===== src/rtl/wb_rr_arbiter.sv =====
// Round-robin arbiter sharing one classic Wishbone slave between up to four masters.
// A grant is held for the whole CYC; a watchdog turns a missing ACK into an error pulse.
module wb_rr_arbiter #(
   parameter int NUM_MASTERS    = 2,
   parameter int ADDR_WIDTH     = 32,
   parameter int DATA_WIDTH     = 32,
   parameter int TIMEOUT_CYCLES = 256
) (
   input  logic                                 wb_clk,
   input  logic                                 wb_rst,
   input  logic [NUM_MASTERS-1:0]               m_cyc_i,
   input  logic [NUM_MASTERS-1:0]               m_stb_i,
   input  logic [NUM_MASTERS-1:0]               m_we_i,
   input  logic [NUM_MASTERS*ADDR_WIDTH-1:0]    m_adr_i,
   input  logic [NUM_MASTERS*DATA_WIDTH-1:0]    m_dat_i,
   input  logic [NUM_MASTERS*(DATA_WIDTH/8)-1:0] m_sel_i,
   output logic [DATA_WIDTH-1:0]                m_dat_o,
   output logic [NUM_MASTERS-1:0]               m_ack_o,
   output logic [NUM_MASTERS-1:0]               m_err_o,
   output logic                                 s_cyc_o,
   output logic                                 s_stb_o,
   output logic                                 s_we_o,
   output logic [ADDR_WIDTH-1:0]                s_adr_o,
   output logic [DATA_WIDTH-1:0]                s_dat_o,
   output logic [(DATA_WIDTH/8)-1:0]            s_sel_o,
   input  logic [DATA_WIDTH-1:0]                s_dat_i,
   input  logic                                 s_ack_i,
   output logic [NUM_MASTERS-1:0]               grant_o,
   output logic                                 busy_o
);

   localparam int SEL_WIDTH = DATA_WIDTH / 8;
   localparam int PTR_W     = (NUM_MASTERS > 2) ? 2 : 1;
   localparam int WD_W      = (TIMEOUT_CYCLES > 1) ? $clog2(TIMEOUT_CYCLES + 1) : 1;

   typedef enum logic {IDLE, BUSY} state_t;

   state_t                 state_q, state_d;
   logic [NUM_MASTERS-1:0] grant_q, grant_d;
   logic [NUM_MASTERS-1:0] err_q, err_d;
   logic [PTR_W-1:0]       ptr_q, ptr_d;
   logic [WD_W-1:0]        wdog_q, wdog_d;

   logic [NUM_MASTERS-1:0] pick_oh;
   int                     best_off;
   logic                   busy;
   logic                   g_cyc, g_stb, g_we;
   logic [ADDR_WIDTH-1:0]  g_adr;
   logic [DATA_WIDTH-1:0]  g_dat;
   logic [SEL_WIDTH-1:0]   g_sel;
   logic [PTR_W-1:0]       rel_ptr;

   // Winner is the requester with the smallest distance above the pointer.
   always_comb begin : rr_pick
      pick_oh  = '0;
      best_off = NUM_MASTERS;
      for (int j = 0; j < NUM_MASTERS; j++) begin
         if (m_cyc_i[j] && ((j + NUM_MASTERS - int'(ptr_q)) % NUM_MASTERS) < best_off) begin
            best_off   = (j + NUM_MASTERS - int'(ptr_q)) % NUM_MASTERS;
            pick_oh    = '0;
            pick_oh[j] = 1'b1;
         end
      end
   end

   // Grant is one-hot, so an AND-OR select is enough for the slave mux.
   always_comb begin : slave_mux
      g_cyc   = 1'b0;
      g_stb   = 1'b0;
      g_we    = 1'b0;
      g_adr   = '0;
      g_dat   = '0;
      g_sel   = '0;
      rel_ptr = '0;
      for (int j = 0; j < NUM_MASTERS; j++) begin
         if (grant_q[j]) begin
            g_cyc   = m_cyc_i[j];
            g_stb   = m_stb_i[j];
            g_we    = m_we_i[j];
            g_adr   = m_adr_i[j*ADDR_WIDTH +: ADDR_WIDTH];
            g_dat   = m_dat_i[j*DATA_WIDTH +: DATA_WIDTH];
            g_sel   = m_sel_i[j*SEL_WIDTH +: SEL_WIDTH];
            rel_ptr = PTR_W'((j + 1) % NUM_MASTERS);
         end
      end
   end

   always_comb begin : next_state
      // NOTE: every _d gets a default before any branch, so no path leaves it unassigned and no latch is inferred.
      state_d = state_q;
      grant_d = grant_q;
      ptr_d   = ptr_q;
      wdog_d  = '0;
      err_d   = '0;
      case (state_q)
         IDLE: begin
            if (|m_cyc_i) begin
               state_d = BUSY;
               grant_d = pick_oh;
            end
         end
         BUSY: begin
            if (!g_cyc) begin
               state_d = IDLE;
               grant_d = '0;
               ptr_d   = rel_ptr;
            end else if (TIMEOUT_CYCLES != 0 && g_stb && !s_ack_i && !(|err_q)) begin
               // An ACK in the expiry cycle lands in the else-path above and wins.
               if (wdog_q == WD_W'(TIMEOUT_CYCLES - 1)) err_d = grant_q;
               else                                     wdog_d = wdog_q + 1'b1;
            end
         end
         default: state_d = IDLE;
      endcase
   end

   // NOTE: async reset in the sensitivity list and <= for every register so all state updates see pre-edge values.
   always_ff @(posedge wb_clk or posedge wb_rst) begin
      if (wb_rst) begin
         state_q <= IDLE;
         grant_q <= '0;
         err_q   <= '0;
         ptr_q   <= '0;
         wdog_q  <= '0;
      end else begin
         state_q <= state_d;
         grant_q <= grant_d;
         err_q   <= err_d;
         ptr_q   <= ptr_d;
         wdog_q  <= wdog_d;
      end
   end

   assign busy    = (state_q == BUSY);
   assign busy_o  = busy;
   assign grant_o = grant_q;
   assign m_err_o = err_q;
   assign m_dat_o = s_dat_i;
   assign m_ack_o = busy ? (grant_q & {NUM_MASTERS{s_ack_i}}) : '0;

   assign s_cyc_o = busy & g_cyc;
   assign s_stb_o = busy & g_stb & ~(|err_q);
   assign s_we_o  = busy & g_we;
   assign s_adr_o = busy ? g_adr : '0;
   assign s_dat_o = busy ? g_dat : '0;
   assign s_sel_o = busy ? g_sel : '0;

endmodule


===== config.mk =====
export PLATFORM = asap7
export DESIGN_NAME = wb_rr_arbiter
export DESIGN_NICKNAME = d
export VERILOG_FILES = /design/src/rtl/wb_rr_arbiter.sv
export SDC_FILE = /design/constraint.sdc
export NUM_CORES = 1
export LEC_CHECK = 0
export BUFFER_PORTS_ARGS = -buffer_cell BUFx2_ASAP7_75t_R
export CORE_MARGIN = 1
export CORE_UTILIZATION = 36
export CORNER = TC
export DETAILED_ROUTE_END_ITERATION = 10
export GPL_TIMING_DRIVEN = 0
export PLACE_DENSITY = 0.83
export REMOVE_ABC_BUFFERS = 1
export SLEW_MARGIN = 20
export SYNTH_ARGS = -nofsm -noshare
export SYNTH_HDL_FRONTEND = slang
export SYNTH_SLANG_ARGS = --single-unit

===== constraint.sdc =====
# times in ps, capacitances in fF
create_clock -name wb_clk -period 343 [get_ports wb_clk]
set_clock_uncertainty 10 [all_clocks]
set_input_delay 34.3 -clock wb_clk [delete_from_list [all_inputs] [get_ports wb_clk]]
set_output_delay 34.3 -clock wb_clk [all_outputs]
set_load 1 [all_outputs]

===== asap7_excerpts/config.mk =====
# Excerpt of asap7/config.mk
# The design's config.mk overrides what is set with ?=.
export DONT_USE_CELLS          = *x1p*_ASAP7* *xp*_ASAP7*
export DONT_USE_CELLS          += SDF* ICG*
export IO_PLACER_H             ?= M4
export IO_PLACER_V             ?= M5
export PLACE_DENSITY ?= 0.60
export MIN_ROUTING_LAYER       ?= M2
export MIN_CLK_ROUTING_LAYER   ?= M4
export MAX_ROUTING_LAYER       ?= M7

===== asap7_excerpts/tech.lef =====
# Excerpt of asap7/lef/asap7_tech_1x_201209.lef
LAYER M2
  TYPE ROUTING ;
  DIRECTION HORIZONTAL ;
  WIDTH 0.018 ;
  PITCH 0.045 0.036 ;
END M2
LAYER M3
  TYPE ROUTING ;
  DIRECTION VERTICAL ;
  PITCH 0.036 ;
  WIDTH 0.018 ;
END M3
LAYER M4
  TYPE ROUTING ;
  DIRECTION HORIZONTAL ;
  PITCH 0.048 ;
  WIDTH 0.024 ;
END M4
LAYER M5
  TYPE ROUTING ;
  DIRECTION VERTICAL ;
  PITCH 0.048 ;
  WIDTH 0.024 ;
END M5
LAYER M6
  TYPE ROUTING ;
  DIRECTION HORIZONTAL ;
  PITCH 0.064 ;
  WIDTH 0.032 ;
END M6
LAYER M7
  TYPE ROUTING ;
  DIRECTION VERTICAL ;
  PITCH 0.064 ;
  WIDTH 0.032 ;
  TYPE ROUTING ;
  DIRECTION VERTICAL ;
END M7
# Excerpt of asap7/lef/asap7sc7p5t_28_R_1x_220121a.lef
SITE asap7sc7p5t
  CLASS CORE ;
  SIZE 0.054 BY 0.270 ;
END asap7sc7p5t

===== asap7_excerpts/setRC.tcl =====
# Excerpt of asap7/setRC.tcl
# Resistance in kohm and capacitance in fF, per um of wire. Final timing uses extracted values instead.
set_layer_rc -layer M2 -resistance 4.62311E-02 -capacitance 1.84542E-01
set_layer_rc -layer M3 -resistance 3.63251E-02 -capacitance 1.53955E-01
set_layer_rc -layer M4 -resistance 2.03083E-02 -capacitance 1.89434E-01
set_layer_rc -layer M5 -resistance 1.93005E-02 -capacitance 1.71593E-01
set_layer_rc -layer M6 -resistance 1.18619E-02 -capacitance 1.76146E-01
set_layer_rc -layer M7 -resistance 1.25311E-02 -capacitance 1.47030E-01
set_wire_rc -signal -resistance 3.23151E-02 -capacitance 1.73323E-01
set_wire_rc -clock -resistance 5.13971E-02 -capacitance 1.44549E-01

===== asap7_excerpts/cells.lib =====
/* An excerpt, not the whole library; the values are those that the flow read. It holds, for a
   selection of cell families, the type with the most total area after synthesis of the first run.
   Some cells of the worst setup path after synthesis of the first run are included. Delay tables
   are given for some arcs of that path, cut to the rows and columns near its slews and loads. Where
   several tables fit an arc's edges, the slowest sets its delay; tables that set no delay on this
   path are left out. Further tables are examples, with their first few index points only. Units and
   nominal conditions, the same in each file, are given once. Other cells, attributes and tables are
   omitted. */
/* asap7/lib/NLDM/asap7sc7p5t_AO_RVT_TT_nldm_211120.lib.gz */
library (asap7sc7p5t_AO_RVT_TT_nldm_211120) {
  delay_model : table_lookup;
  capacitive_load_unit (1,ff);
  leakage_power_unit : "1pW";
  time_unit : "1ps";
  voltage_unit : "1V";
  nom_temperature : 25;
  nom_voltage : 0.7;
  operating_conditions (PVT_0P7V_25C) {
    process : 1;
    temperature : 25;
    voltage : 0.7;
  }
  power_lut_template (power_template_7x7_x1) {
    variable_1 : input_transition_time;
    variable_2 : total_output_net_capacitance;
  }
  cell (AO22x1_ASAP7_75t_R) {
    area : 0.13122;
    leakage_power () {
      value : 109.675;
    }
    pin (Y) {
      direction : output;
      function : "(A1 * A2) + (B1 * B2)";
      internal_power () {
        related_pin : "B2";
        when : "(!A1 * !A2 * B1)";
        rise_power (power_template_7x7_x1) {
          index_1 ("5, 10, 20");
          index_2 ("0.72, 1.44");
          values ( \
            "0.103749, 0.108001", \
            "0.10092, 0.104738", \
            "0.0961387, 0.0986518" \
          );
        }
      }
    }
    pin (A1) {
      direction : input;
      capacitance : 0.373286;
      rise_capacitance : 0.373286;
      fall_capacitance : 0.372736;
    }
    pin (A2) {
      direction : input;
      capacitance : 0.408576;
      rise_capacitance : 0.404259;
      fall_capacitance : 0.408576;
    }
    pin (B1) {
      direction : input;
      capacitance : 0.396932;
      rise_capacitance : 0.396932;
      fall_capacitance : 0.391589;
    }
    pin (B2) {
      direction : input;
      capacitance : 0.423442;
      rise_capacitance : 0.423442;
      fall_capacitance : 0.423239;
    }
  }
}
/* asap7/lib/NLDM/asap7sc7p5t_INVBUF_RVT_TT_nldm_220122.lib.gz */
library (asap7sc7p5t_INVBUF_RVT_TT_nldm_211120) {
  cell (BUFx2_ASAP7_75t_R) {
    area : 0.0729;
    leakage_power () {
      value : 136.426;
    }
    pin (Y) {
      direction : output;
      function : "A";
    }
    pin (A) {
      direction : input;
      capacitance : 0.534279;
      rise_capacitance : 0.534279;
      fall_capacitance : 0.53423;
    }
  }
}
/* asap7/lib/NLDM/asap7sc7p5t_OA_RVT_TT_nldm_211120.lib.gz */
library (asap7sc7p5t_OA_RVT_TT_nldm_211120) {
  cell (OA21x2_ASAP7_75t_R) {
    area : 0.10206;
    leakage_power () {
      value : 177.822;
    }
    pin (Y) {
      direction : output;
      function : "(A1 * B) + (A2 * B)";
    }
    pin (A1) {
      direction : input;
      capacitance : 0.554684;
      rise_capacitance : 0.547145;
      fall_capacitance : 0.554684;
    }
    pin (A2) {
      direction : input;
      capacitance : 0.584891;
      rise_capacitance : 0.583924;
      fall_capacitance : 0.584891;
    }
    pin (B) {
      direction : input;
      capacitance : 0.572654;
      rise_capacitance : 0.572654;
      fall_capacitance : 0.565111;
    }
  }
}
/* asap7/lib/NLDM/asap7sc7p5t_SEQ_RVT_TT_nldm_220123.lib */
library (asap7sc7p5t_SEQ_RVT_TT_nldm_220123) {
  lu_table_template (delay_template_7x7) {
    variable_1 : input_net_transition;
    variable_2 : total_output_net_capacitance;
  }
  cell (DFFASRHQNx1_ASAP7_75t_R) {
    area : 0.37908;
    leakage_power () {
      value : 288.555;
    }
    pin (QN) {
      direction : output;
      function : "IQN";
      timing () {
        related_pin : "CLK";
        timing_sense : non_unate;
        timing_type : rising_edge;
        cell_fall (delay_template_7x7) {
          index_1 ("5, 10, 20");
          index_2 ("2.88, 5.76");
          values ( \
            "67.2161, 80.6453", \
            "68.9454, 82.3745", \
            "72.3062, 85.7377" \
          );
        }
      }
    }
    pin (CLK) {
      direction : input;
      capacitance : 0.462899;
      rise_capacitance : 0.462899;
      fall_capacitance : 0.461096;
    }
    pin (D) {
      direction : input;
      capacitance : 0.561679;
      rise_capacitance : 0.561679;
      fall_capacitance : 0.558755;
    }
    pin (RESETN) {
      direction : input;
      capacitance : 0.73979;
      rise_capacitance : 0.73979;
      fall_capacitance : 0.737324;
    }
    pin (SETN) {
      direction : input;
      capacitance : 1.07945;
      rise_capacitance : 1.07724;
      fall_capacitance : 1.07945;
    }
    ff (IQN,IQNN) {
      clear : "!SETN";
      clocked_on : "CLK";
      next_state : "!D";
      preset : "!RESETN";
    }
  }
}
/* asap7/lib/NLDM/asap7sc7p5t_SIMPLE_RVT_TT_nldm_211120.lib.gz */
library (asap7sc7p5t_SIMPLE_RVT_TT_nldm_211120) {
  lu_table_template (delay_template_7x7_x1) {
    variable_1 : input_net_transition;
    variable_2 : total_output_net_capacitance;
  }
  cell (AND2x2_ASAP7_75t_R) {
    area : 0.08748;
    leakage_power () {
      value : 149.786;
    }
    pin (Y) {
      direction : output;
      function : "(A * B)";
    }
    pin (A) {
      direction : input;
      capacitance : 0.483326;
      rise_capacitance : 0.483326;
      fall_capacitance : 0.470103;
    }
    pin (B) {
      direction : input;
      capacitance : 0.526322;
      rise_capacitance : 0.526025;
      fall_capacitance : 0.526322;
    }
  }
  cell (AND3x2_ASAP7_75t_R) {
    area : 0.10206;
    pin (Y) {
      direction : output;
      function : "(A * B * C)";
      timing () {
        related_pin : "C";
        timing_sense : positive_unate;
        timing_type : combinational;
        cell_rise (delay_template_7x7_x1) {
          index_1 ("5, 10");
          index_2 ("1.44, 2.88");
          values ( \
            "28.4728, 32.6831", \
            "29.4697, 33.7003" \
          );
        }
      }
    }
    pin (A) {
      direction : input;
      capacitance : 0.590458;
      rise_capacitance : 0.589166;
      fall_capacitance : 0.590458;
    }
    pin (B) {
      direction : input;
      capacitance : 0.550805;
      rise_capacitance : 0.550805;
      fall_capacitance : 0.539369;
    }
    pin (C) {
      direction : input;
      capacitance : 0.584114;
      rise_capacitance : 0.584114;
      fall_capacitance : 0.571866;
    }
  }
  cell (OR4x1_ASAP7_75t_R) {
    area : 0.10206;
    pin (Y) {
      direction : output;
      function : "(A) + (B) + (C) + (D)";
      timing () {
        related_pin : "D";
        timing_sense : positive_unate;
        timing_type : combinational;
        cell_fall (delay_template_7x7_x1) {
          index_1 ("20, 40");
          index_2 ("1.44, 2.88, 5.76");
          values ( \
            "43.6281, 50.2253, 61.2706", \
            "47.0284, 53.5922, 64.6341" \
          );
        }
      }
    }
    pin (A) {
      direction : input;
      capacitance : 0.596175;
      rise_capacitance : 0.596175;
      fall_capacitance : 0.592498;
    }
    pin (B) {
      direction : input;
      capacitance : 0.551855;
      rise_capacitance : 0.541074;
      fall_capacitance : 0.551855;
    }
    pin (C) {
      direction : input;
      capacitance : 0.547777;
      rise_capacitance : 0.537029;
      fall_capacitance : 0.547777;
    }
    pin (D) {
      direction : input;
      capacitance : 0.567232;
      rise_capacitance : 0.554792;
      fall_capacitance : 0.567232;
    }
  }
  cell (OR4x2_ASAP7_75t_R) {
    area : 0.11664;
    pin (Y) {
      direction : output;
      function : "(A) + (B) + (C) + (D)";
      timing () {
        related_pin : "A";
        timing_sense : positive_unate;
        timing_type : combinational;
        cell_fall (delay_template_7x7_x1) {
          index_1 ("40, 80");
          index_2 ("2.88, 5.76, 11.52");
          values ( \
            "53.9506, 61.3299, 73.3455", \
            "64.7534, 72.1486, 84.2366" \
          );
        }
      }
    }
    pin (A) {
      direction : input;
      capacitance : 0.594252;
      rise_capacitance : 0.594252;
      fall_capacitance : 0.593237;
    }
    pin (B) {
      direction : input;
      capacitance : 0.551577;
      rise_capacitance : 0.539858;
      fall_capacitance : 0.551577;
    }
    pin (C) {
      direction : input;
      capacitance : 0.548324;
      rise_capacitance : 0.536945;
      fall_capacitance : 0.548324;
    }
    pin (D) {
      direction : input;
      capacitance : 0.565738;
      rise_capacitance : 0.553435;
      fall_capacitance : 0.565738;
    }
  }
  cell (XOR2x2_ASAP7_75t_R) {
    area : 0.16038;
    pin (Y) {
      direction : output;
      function : "(A * !B) + (!A * B)";
      timing () {
        related_pin : "B";
        timing_sense : negative_unate;
        timing_type : combinational;
        when : "A";
        cell_rise (delay_template_7x7_x1) {
          index_1 ("10, 20, 40");
          index_2 ("1.44, 2.88");
          values ( \
            "34.2749, 38.0655", \
            "37.7394, 41.5295", \
            "43.6157, 47.4716" \
          );
        }
      }
    }
    pin (A) {
      direction : input;
      capacitance : 0.920837;
      rise_capacitance : 0.839147;
      fall_capacitance : 0.920837;
    }
    pin (B) {
      direction : input;
      capacitance : 0.972031;
      rise_capacitance : 0.972031;
      fall_capacitance : 0.964337;
    }
  }
}

Use of the excerpt's cells after synthesis of the first run

Instances and area:

| library cell                  | number | total area (µm²) |
|---|---|---|
| AO22x1                        | 69     | 9.054 |
| AND2x2                        | 73     | 6.386 |
| DFFASRHQNx1                   | 15     | 5.686 |
| BUFx2                         | 55     | 4.010 |
| OA21x2                        | 5      | 0.510 |
| XOR2x2                        | 3      | 0.481 |
| OR4x1                         | 2      | 0.204 |
| OR4x2                         | 1      | 0.117 |
| AND3x2                        | 1      | 0.102 |
| types not in the excerpt (16) | 49     | 4.184 |
| all cells                     | 273    | 30.735 |

Worst setup path after synthesis of the first run, arc by arc

OpenSTA, ideal clock, no wires.

Kind: reg-to-reg
Clock arrival at the launching flip-flop: 0.0 ps

Arcs:

| library cell | arc       | transitions  | input slew (ps) | load capacitance (fF) | cell delay (ps) | arrival at the output (ps) |
|---|---|---|---|---|---|---|
| DFFASRHQNx1  | CLK -> QN | rise -> fall | 0.0             | 3.79                  | 69.7            | 69.7 |
| OR4x2        | A -> Y    | fall -> fall | 43.9            | 4.68                  | 59.6            | 129.4 |
| OR4x1        | D -> Y    | fall -> fall | 29.0            | 1.50                  | 45.4            | 174.8 |
| XOR2x2       | B -> Y    | fall -> rise | 20.0            | 0.58                  | 35.5            | 210.3 |
| AND3x2       | C -> Y    | rise -> rise | 9.1             | 0.56                  | 26.7            | 237.0 |

Arrival: 237.0 ps
Data required time: 313.1 ps
Slack: 76.1 ps

==> results of run 1 <==
sequential cells by signal (all words and copies together) (netlist names):
signal,count
wdog_q,9
ptr_q,1
m_err_o,2
grant_o,2
busy_o,1
cell usage in the layout, fill, tap and decap left out, types with 2 or more instances in the layout:
| cell type | n |
|---|---|
| XOR2x2 | 3 |
| OAI21x1 | 3 |
| OR3x1 | 4 |
| NOR2x1 | 5 |
| AND2x2 | 72 |
| OA21x2 | 5 |
| AO21x1 | 3 |
| AO22x1 | 69 |
| INVx1 | 7 |
| BUFx3 | 4 |
| AND3x1 | 11 |
| OR4x1 | 2 |
| TIEHIx1 | 15 |
| DFFASRHQNx1 | 15 |
| BUFx2 | 226 |
| BUFx12 | 2 |
| AND4x2 | 3 |
| NAND2x1 | 3 |
cell type report:
type / instances / share of cell area
Sequential cell: 15 / 0.122
Multi-Input combinational cell: 190 / 0.436
Tap cell: 66 / 0.0412
Tie cell: 15 / 0.0140
Inverter: 10 / 0.0112
Timing Repair Buffer: 229 / 0.370
Clock buffer: 4 / 0.00624
cell families after synthesis:
group,after synthesis,share of synthesized area
other,1,0.00142
DFF,15,0.185
buffers and inverters,67,0.153
AOI/OAI and AO/OA,83,0.343
xor gates and xnor gates,3,0.0157
and+or+nand+nor,104,0.302
power by group through the flow:
stage | clock network, mW | logic, mW | registers (mW)
2_1_floorplan | 0 | 0.314 | 0.0536
3_3_place_gp | 0 | 0.489 | 0.0546
3_5_place_dp | 0 | 0.507 | 0.0560
4_1_cts | 0.0275 | 0.517 | 0.0524
5_1_grt | 0.0289 | 0.547 | 0.0506
6_report | 0.0272 | 0.521 | 0.0500
path summary, 6_finish.rpt:
kind / start / end
min in group wb_clk: m_cyc_i[1] / grant_o[1]
worst min-delay path: wb_rst / wdog_q[3]
worst min register to register: grant_o[0] / m_err_o[0]
worst max-delay path: grant_o[0] / s_adr_o[12]
worst max register to register: wdog_q[0] / wdog_q[7]
max in group asynchronous: wb_rst / wdog_q[5]
worst register-to-register path: cells and delay by family (launching register included):
family | cells | stage delay [ps]
AND/OR/NAND/NOR | 3 | 140
XOR/XNOR | 1 | 37
flip-flops | 1 | 80
layer usage:
layer  global-route usage  up-vias  wire length, um
M7                      0        -                0
M6                 0.0446        4               43
M5                 0.0546       38              138
M4                  0.130      175              298
M3                  0.173      341              421
M2                  0.185     1608              328
M1                      -     1301                -
repair_timing:
item                       4_1_cts  5_1_grt
pin swaps                        0        0
cloned                           0        0
setup endpoints to repair       69       23
setup buffers                    2        2
gates resized for setup          4        0
==> metrics.md, run 1 <==
| Metric | Value |
|---|---|
| Area leader, netlist | `AO22x1` |
| Final design utilization | `0.571` |
| Top area cells in the synthesized netlist | `AO22x1 29%, AND2x2 21%, DFFASRHQNx1 19%, BUFx2 13%, AND3x1 3.1%` |
| # nets final | `641` |
| Clk root buf | `BUFx2` |
| Final Non-Filler Cells | `roughly 530` |
| Clock slew at reported path FFs | `25 ps` |
| RSZ-0062 raised after global routing | `false` |
| Clk pwr share | `0.045` |
| Area Growth Syn to Fin | `52.0%` |
| H-tree depth | `1` |
| WP data arrival | `283 ps` |
| Finished Cell Area | `between 40 and 50 um^2` |
| Final Hold Fails | `0` |
| Worst skew pair latency | `42 ps` |
| Port bufs | `roughly 220` |
| Initial DRT Pass Iterations | `3` |
| Antenna viol nets, final | `0` |
| Hold buffer count at CTS | `0` |
| CP startpoint kind | `flip-flop` |
| # DRC | `0` |
| WP depth | `5` |
| Final Critical Period | `roughly 330 ps` |
| Share of cells above drive strength 1 | `0.698` |
| Post-synth top cells | `73 x AND2x2, 69 x AO22x1, 55 x BUFx2` |
| Die width | `~11 um` |
| Primary FF master, synth | `DFFASRHQNx1` |
| Worst min-delay path class | `input port to async pin` |
| R2r worst-path depth | `4` |
| Unique masters post-synth | `25` |
| DP Worst Slack | `around 25 ps` |
| Syn Inst Count | `273` |
| Worst slew margin | `0.602` |
| # fillers | `452` |
| Final Hold Slack | `roughly 6.4 ps` |
| Gr ovfl total | `0` |
| Die Y | `approximately 11 um` |
| Core Region | `81.8 um^2` |
| Critical path cell sequence | `INVx2 -> AND2x4 -> AO22x1 -> AND2x2 -> BUFx2` |
| Final setup viols | `0` |
| Required @ worst endpoint | `299 ps` |
| Post-synthesis register bit count | `15` |
| Per-cell routed wire length | `2.33 um` |
| CTS Buf Count | `3` |
| Net Sw Frac | `0.423` |
| DRT Wirelength | `1.23 mm` |
| Synth warn | `1` |
| P_sw | `0.253 mW` |
| Setup slack, reg-to-reg | `59 ps` |
| Combinational share of power | `0.871` |
| Vias in the first global route | `3451` |
| CP bufs+invs | `2` |
| Slew Limit Fails | `0` |
| DP Cell Count | `521` |
| Peak per-stage delay on the critical path | `68 ps` |
| Clock sinks | `15` |
| Cell Area, Synth | `30.7 um^2` |
| Crit share post-route | `0.953` |
| Achievable Freq | `3060 MHz` |
| Initial Util | `0.376` |
| Leak pwr | `between 30 and 40 nW` |
| Routed via count | `3467` |
| DR vias/cell | `6.55` |
| HPWL after DPL | `about 1.1 mm` |
| Clock tree buffer depth | `2` |
| Syn Area/Cell | `about 0.11 um^2` |
| Gpl congestion | `0.632` |
| Power Total | `0.598 mW` |
| Sequential power share | `0.084` |
| Sequential area share after synthesis | `0.185` |
| VDD IR-drop max | `3.45 mV` |
| Largest delay share family, worst path | `flip-flops` |
| Pin count of the biggest net entering global routing | `71` |
| Async set or reset register ratio after synthesis | `1.00` |
| FP Rows | `33` |
| Die ar. | `126 um^2` |
| Slowest stage cell, crit path | `DFFASRHQNx1` |
| Boundary Pins | `287` |
| Critical path class | `flip-flop to primary output` |
| Internal Power | `0.345 mW` |
| Final worst slack | `16.1 ps` |
| Global-route wire length before repair | `1.74 mm` |
| CP Capture Type | `primary output` |
| N_diodes | `0` |
| CTS tree | `built` |
| Outcome | `complete, no violations` |
| Top-area cell type share of the netlist area | `0.295` |
| Tot GR Track Use | `0.112` |
| TNS Setup | `0 ps` |
| Maximum capacitance violations | `0` |
| Maximum fanout along the worst path | `70` |
| Pwr dens | `12800 mW/mm^2` |
| Register area | `5.69 um^2` |
| Top-count cell post-synth | `AND2x2` |
| DRT iter0 DRCs | `47` |
| Measured slew at the worst slew-check pin | `127 ps` |
| Multi-input gate area | `20.4 um^2` |
| Placed cell areas | `46.0 um^2` |
No activity file was read; power rests on OpenSTA's default activity.
==> run 2, diff against run 1 <==
--- a/config.mk
+++ b/config.mk
@@ -5,13 +5,15 @@
 export SDC_FILE = /design/constraint.sdc
 export NUM_CORES = 1
 export LEC_CHECK = 0
+export ABC_AREA = 1
 export BUFFER_PORTS_ARGS = -buffer_cell BUFx2_ASAP7_75t_R
 export CORE_MARGIN = 1
-export CORE_UTILIZATION = 36
+export CORE_UTILIZATION = 38
 export CORNER = TC
 export DETAILED_ROUTE_END_ITERATION = 10
 export GPL_TIMING_DRIVEN = 0
-export PLACE_DENSITY = 0.83
+export MAX_ROUTING_LAYER = M5
+export PLACE_DENSITY = 0.84
 export REMOVE_ABC_BUFFERS = 1
 export SLEW_MARGIN = 20
 export SYNTH_ARGS = -nofsm -noshare
==> metrics.md, run 2 <==
| Metric | Value |
|---|---|
| Gr ovfl total | `0 (unchanged)` |
| CP startpoint kind | `flip-flop` |
| Area Growth Syn to Fin | `48.4%` |
| Boundary Pins | `287 (unchanged)` |
| FP Rows | `34 (+3.0%)` |
| Vias in the first global route | `3477 (+0.75%)` |
| Share of cells above drive strength 1 | `0.678 (-0.0191)` |
| Hold buffer count at CTS | `0 (unchanged)` |
| Clk root buf | `BUFx2` |
| Worst min-delay path class | `input port to async pin` |
| Post-synthesis register bit count | `15 (unchanged)` |
| Die Y | `11.4 um (+1.6%)` |
| Commonest non-fill, non-tap cell in the layout | `BUFx2` |
| Leak pwr | `42.9 nW (+7.5%)` |
| TNS Setup | `0 ps (unchanged)` |
| Initial Util | `0.391 (+0.0156)` |
| Worst reg2reg path endpoint | `m_err_o[1]` |
| Worst skew pair latency | `44 ps (about the same)` |
| CTS Buf Count | `3 (unchanged)` |
| RSZ-0062 raised after global routing | `false` |
| DR vias/cell | `6.69 (+2.1%)` |
| Per-cell routed wire length | `2.62 um (+13%)` |
| Final Critical Period | `333 ps (+5.87 ps)` |
| Achievable Freq | `3000 MHz (-1.8%)` |
| Die width | `11.4 um (+1.6%)` |
| Syn Area/Cell | `0.118 um^2 (+5.2%)` |
| Unique masters post-synth | `25 (unchanged)` |
| Sequential area share after synthesis | `0.168 (-0.0165)` |
| Final Non-Filler Cells | `547 (+3.4%)` |
| Critical path cell sequence | `BUFx3 -> BUFx3 -> INVx5 -> AO22x1 -> AND2x2 -> BUFx2` |
| Clock sinks | `15 (unchanged)` |
| Pwr dens | `12200 mW/mm^2 (-5.1%)` |
| Number of flip-flops in the largest register | `9 (unchanged)` |
| Maximum fanout along the worst path | `37 (-47%)` |
| R2r worst-path depth | `6 (+2)` |
| # nets final | `657 (+2.5%)` |
| Die ar. | `131 um^2 (+3.3%)` |
| DP Worst Slack | `-83.1 ps (-108 ps)` |
| Synth warn | `1 (unchanged)` |
| Antenna viol nets, final | `0 (unchanged)` |
| Primary FF master, synth | `DFFASRHQNx1` |
| Top-area cell type share of the netlist area | `0.268 (-0.0263)` |
| Final Hold Slack | `6.63 ps (+0.247 ps)` |
| # DRC | `0 (unchanged)` |
| Critical path class | `flip-flop to primary output` |
| Tot GR Track Use | `0.164 (+0.0521)` |
| Finished Cell Area | `50.1 um^2 (+7.2%)` |
| Routed via count | `3662 (+5.6%)` |
| N_diodes | `0 (unchanged)` |
| Worst r2r src | `grant_o[1]` |
| HPWL after DPL | `1.17 mm (+8.0%)` |
| Placed cell areas | `48.9 um^2 (+6.3%)` |
| Cell Area, Synth | `33.8 um^2 (+9.8%)` |
| Top area cells in the synthesized netlist | `AO22x1 27%, AND2x2 18%, DFFASRHQNx1 17%, BUFx2 11%, NOR3x1 3.8%` |
| H-tree depth | `1 (unchanged)` |
| Initial DRT Pass Iterations | `4 (+1)` |
| Outcome | `complete, no violations` |
| Final worst slack | `10.2 ps (-5.87 ps)` |
| Power Total | `0.609 mW (+1.8%)` |
| DRT Wirelength | `1.43 mm (+17%)` |
| Area leader, netlist | `AO22x1` |
| Port bufs | `222 (unchanged)` |
| Async set or reset register ratio after synthesis | `1.00 (unchanged)` |
| WP data arrival | `289 ps (+6 ps)` |
| Most frequent cells in the layout | `226 x BUFx2, 70 x AND2x2, 69 x AO22x1, 15 x DFFASRHQNx1, 15 x TIEHIx1` |
| Slowest stage cell, crit path | `DFFASRHQNx1` |
| Core Region | `86.3 um^2 (+5.5%)` |
| Clock tree buffer depth | `2 (unchanged)` |
| Register with the most flip-flops | `wdog_q` |
| Final setup viols | `0 (unchanged)` |
| Top-count cell post-synth | `AND2x2` |
| Crit share post-route | `0.970 (+0.0171)` |
| Worst slew margin | `0.592 (-0.00996)` |
| Global-route wire length before repair | `2.05 mm (+18%)` |
| Gpl congestion | `0.595 (-5.9%)` |
| Maximum capacitance violations | `0 (unchanged)` |
| CTS tree | `built` |
| Slew Limit Fails | `0 (unchanged)` |
| Clock slew at reported path FFs | `27 ps (+2 ps)` |
| Syn Inst Count | `285 (+4.4%)` |
| Peak per-stage delay on the critical path | `81 ps (+13 ps)` |
| Required @ worst endpoint | `299 ps (about the same)` |
| Post-synth top cells | `70 x AND2x2, 69 x AO22x1, 53 x BUFx2` |
| DRT iter0 DRCs | `65 (+38%)` |
| Critical path's most frequent cell | `BUFx3` |
| DP Cell Count | `536 (+2.9%)` |
| Setup slack, reg-to-reg | `57 ps (-2 ps)` |
| Final design utilization | `0.581 (+0.00951)` |
| Pin count of the biggest net entering global routing | `43 (-39%)` |
| Final Hold Fails | `0 (unchanged)` |
| Measured slew at the worst slew-check pin | `131 ps (+3.19 ps)` |
| CP Capture Type | `primary output` |
| VDD IR-drop max | `2.99 mV (-13%)` |
==> run 2: changes by cell type after synthesis, sizes merged, moves of 4 or more <==
| cell | delta |
|---|---|
| AND4 | -4 |
| NOR3 | +10 |
| NAND3 | +7 |
| OA21 | -5 |
| AOI21 | +4 |
| NAND2 | +6 |
| INV | +6 |
| AND3 | -9 |
==> run 2: what timing repair did <==
| item | CTS | global route |
|---|---|---|
| pin swaps | 0 | 0 |
| gates resized for setup | 2 | 6 |
| setup buffers | 5 | 0 |
| setup endpoints to repair | 70 | 14 |
| cloned | 2 | 1 |
==> run 2: per-layer routing <==
metal | wire length [um] | track usage
M7 | 0 | -
M3 | 499 | 0.187
M2 | 535 | 0.289
M6 | 0 | -
M4 | 280 | 0.107
M5 | 119 | 0.0519
==> run 2: logic make-up (layout without fill, tap and decap cells) <==
group,after synthesis,in the layout,synth area share
compound gates,80,80,0.304
buf+inv,74,254,0.162
flops,15,15,0.168
other cells,1,15,0.00130
simple gates,109,109,0.336
xor+xnor,6,6,0.0285
==> run 2: cell type report <==
cell class / count / area [um^2]
fillers: 467 / 36.2
multi-input cells: 195 / 22.6
repair buffers: 232 / 17.9
flip-flops and latches: 15 / 5.69
well taps: 68 / 1.98
inverters: 16 / 0.802
tie cells: 15 / 0.656
clock buffers: 4 / 0.292
repair inverters: 2 / 0.190
==> run 2: power by group <==
group          switching, mW  internal (mW)  leakage [nW]  total (mW)
sequential            0.0106         0.0426          2.20      0.0531
combinational          0.244          0.283          40.4       0.528
clock                 0.0164         0.0119         0.273      0.0282
==> run 2: worst max path at each step <==
stage,cells past startpoint,startpoint,slack [ps],end
after floorplan,4,grant_o[1],-42,s_adr_o[0]
after global placement,5,grant_o[1],-129,s_sel_o[1]
after detailed placement,8,grant_o[1],-83,s_dat_o[24]
after CTS,7,grant_o[1],12,s_dat_o[24]
after global routing,6,grant_o[1],3,s_adr_o[16]
final,6,grant_o[1],10,s_adr_o[16]
==> run 2: critical path, delay by kind of cell, from the launching register on <==
family                 cells  cell delay [ps]
AOI/OAI and AO/OA          1               30
and+or+nand+nor            1               20
DFF                        1               81
buffers and inverters      4              107
==> run 3, diff against run 2 <==
--- a/config.mk
+++ b/config.mk
@@ -5,15 +5,14 @@
 export SDC_FILE = /design/constraint.sdc
 export NUM_CORES = 1
 export LEC_CHECK = 0
-export ABC_AREA = 1
 export BUFFER_PORTS_ARGS = -buffer_cell BUFx2_ASAP7_75t_R
 export CORE_MARGIN = 1
-export CORE_UTILIZATION = 38
+export CORE_UTILIZATION = 36
 export CORNER = TC
 export DETAILED_ROUTE_END_ITERATION = 10
 export GPL_TIMING_DRIVEN = 0
 export MAX_ROUTING_LAYER = M5
-export PLACE_DENSITY = 0.84
+export PLACE_DENSITY = 0.83
 export REMOVE_ABC_BUFFERS = 1
 export SLEW_MARGIN = 20
 export SYNTH_ARGS = -nofsm -noshare
==> metrics.md, run 3 (synthesis gave the netlist of run 1 again) <==
| Metric | Value |
|---|---|
| Outcome | `complete, no violations` |
| FP Rows | `33 (-2.9%)` |
| Slowest stage cell, crit path | `DFFASRHQNx1` |
| CTS Buf Count | `3 (unchanged)` |
| Sequential power share | `0.084 (-0.003)` |
| Measured slew at the worst slew-check pin | `127 ps (-3.92 ps)` |
| Clk root buf | `BUFx2` |
| Clock tree buffer depth | `2 (unchanged)` |
| Slew Limit Fails | `0 (unchanged)` |
| CTS tree | `built` |
| Placed cell areas | `46.0 um^2 (-5.9%)` |
| Hold buffer count at CTS | `0 (unchanged)` |
| Final design utilization | `0.571 (-0.00951)` |
| Most frequent cells in the layout | `226 x BUFx2, 72 x AND2x2, 69 x AO22x1, 15 x DFFASRHQNx1, 15 x TIEHIx1` |
| Wire length on M2 | `388 um (-27%)` |
| Per-cell routed wire length | `2.33 um (-11%)` |
| Internal Power | `0.345 mW (+2.2%)` |
| Gpl congestion | `0.693 (+17%)` |
| # nets final | `641 (-2.4%)` |
| Die Y | `11.2 um (-1.6%)` |
| N_diodes | `0 (unchanged)` |
| Pin count of the biggest net entering global routing | `71 (+65%)` |
| VDD IR-drop max | `3.45 mV (+15%)` |
| Commonest non-fill, non-tap cell in the layout | `BUFx2` |
| # DRC | `0 (unchanged)` |
| Critical path class | `flip-flop to primary output` |
| Boundary Pins | `287 (unchanged)` |
| Routed via count | `3464 (-5.4%)` |
| Required @ worst endpoint | `299 ps (about the same)` |
| Final setup viols | `0 (unchanged)` |
| Final Hold Fails | `0 (unchanged)` |
| P_sw | `0.253 mW (-6.8%)` |
| RSZ-0062 raised after global routing | `false` |
| Crit share post-route | `0.951 (-0.0195)` |
| CP bufs+invs | `2 (-2)` |
| Port bufs | `222 (unchanged)` |
| Leak pwr | `39.9 nW (-7.0%)` |
| M3 wire length | `426 um (-15%)` |
| CP startpoint kind | `flip-flop` |
| Clock slew at reported path FFs | `25 ps (-2 ps)` |
| Finished Cell Area | `46.7 um^2 (-6.7%)` |
| DR vias/cell | `6.55 (-2.2%)` |
| DRT Wirelength | `1.23 mm (-14%)` |
| Net Sw Frac | `0.423 (-0.0226)` |
| Maximum fanout along the worst path | `70 (+89%)` |
| Worst skew pair latency | `42 ps (about the same)` |
| Final Critical Period | `326 ps (-6.68 ps)` |
| Critical path cell sequence | `INVx2 -> AND2x4 -> AO22x1 -> AND2x2 -> BUFx2` |
| Vias in the first global route | `3509 (+0.92%)` |
| HPWL after DPL | `1.08 mm (-7.4%)` |
| DRT iter0 DRCs | `47 (-28%)` |
| Maximum capacitance violations | `0 (unchanged)` |
| Combinational share of power | `0.871 (+0.005)` |
| Initial DRT Pass Iterations | `3 (-1)` |
| Share of cells above drive strength 1 | `0.698 (+0.0191)` |
| M4 WL | `280 um (unchanged)` |
| # fillers | `452 (-3.2%)` |
| Largest delay share family, worst path | `flip-flops` |
| Peak per-stage delay on the critical path | `68 ps (-13 ps)` |
| Pwr dens | `12800 mW/mm^2 (+5.3%)` |
| Final Hold Slack | `6.31 ps (-0.321 ps)` |
| Achievable Freq | `3070 MHz (+2.0%)` |
| CP Capture Type | `primary output` |
| Number of flip-flops in the largest register | `9 (unchanged)` |
| Worst slew margin | `0.604 (+0.0123)` |
| Register area | `5.69 um^2 (unchanged)` |
| Register with the most flip-flops | `wdog_q` |
| Gr ovfl total | `0 (unchanged)` |
| Power Total | `0.598 mW (-1.8%)` |
| Initial Util | `0.376 (-0.0156)` |
| Core Region | `81.8 um^2 (-5.2%)` |
| Die width | `11.2 um (-1.6%)` |
| Clk pwr share | `0.045 (about the same)` |
| Worst min-delay path class | `input port to async pin` |
| WP data arrival | `282 ps (-7 ps)` |
| Multi-input gate area | `20.4 um^2 (-9.9%)` |
| Tot GR Track Use | `0.146 (-0.0180)` |
| Global-route wire length before repair | `1.72 mm (-16%)` |
| H-tree depth | `1 (unchanged)` |
| Area Growth Syn to Fin | `52.0%` |
| Die ar. | `126 um^2 (-3.2%)` |
| Clock sinks | `15 (unchanged)` |
| Antenna viol nets, final | `0 (unchanged)` |
## run 3: changes by cell type in the layout (fill, tap and decap cells not counted), sizes merged, moves of 4 or more
cell | previous run | this run
NAND2 | 9 | 3
AND3 | 3 | 12
INV | 18 | 10
AND4 | 0 | 4
NOR3 | 10 | 0
OA21 | 0 | 5
AOI21 | 4 | 0
NAND3 | 7 | 0
## run 3: cell type report
type / instances / share of cell area
sequential: 15 / 0.122
timing repair buffer: 229 / 0.370
multi-input combinational: 190 / 0.436
tie: 15 / 0.0140
clock buffer: 4 / 0.00624
tap: 66 / 0.0412
inverter: 10 / 0.0112
## run 3: layer usage
| metal | up-vias | share of wire | track usage |
|---|---|---|---|
| M1 | 1301 | - | - |
| M2 | 1628 | 0.31 | 0.217 |
| M3 | 350 | 0.35 | 0.170 |
| M4 | 185 | 0.23 | 0.123 |
| M5 | 0 | 0.11 | 0.0573 |
| M6 | 0 | 0 | - |
| M7 | - | 0 | - |
## run 3: power by group through the flow
stage	combinational [mW]	clock [mW]	sequential (mW)
floorplan	0.314	0	0.0536
global placement	0.489	0	0.0546
detailed placement	0.507	0	0.0560
CTS	0.517	0.0275	0.0524
global route	0.547	0.0289	0.0506
finish	0.521	0.0270	0.0501
## run 3: stage by stage
stage	cells	setup TNS, ps	worst slack, ps
floorplan	230	-935	-76.3
global placement	518	-6407	-128
detailed placement	521	0	25.2
CTS	527	0	8.39
global route	529	0	7.27
finish	529	0	16.9
## run 3: path summary, 6_finish.rpt
path	from	endpoint	slack (ps)	cells past startpoint
setup / recovery	grant_o[0]	s_adr_o[12]	17	5
hold / removal	wb_rst	wdog_q[3]	6	2
setup reg to reg	wdog_q[0]	wdog_q[7]	59	4
hold reg to reg	grant_o[0]	m_err_o[0]	65	2
max in group asynchronous	wb_rst	wdog_q[5]	289	2
min in group wb_clk	m_cyc_i[1]	grant_o[1]	8	2
## run 3: repair_timing
action | 4_1_cts | 5_1_grt
setup buffers | 2 | 2
setup endpoints to repair | 69 | 23
gates resized for setup | 4 | 0
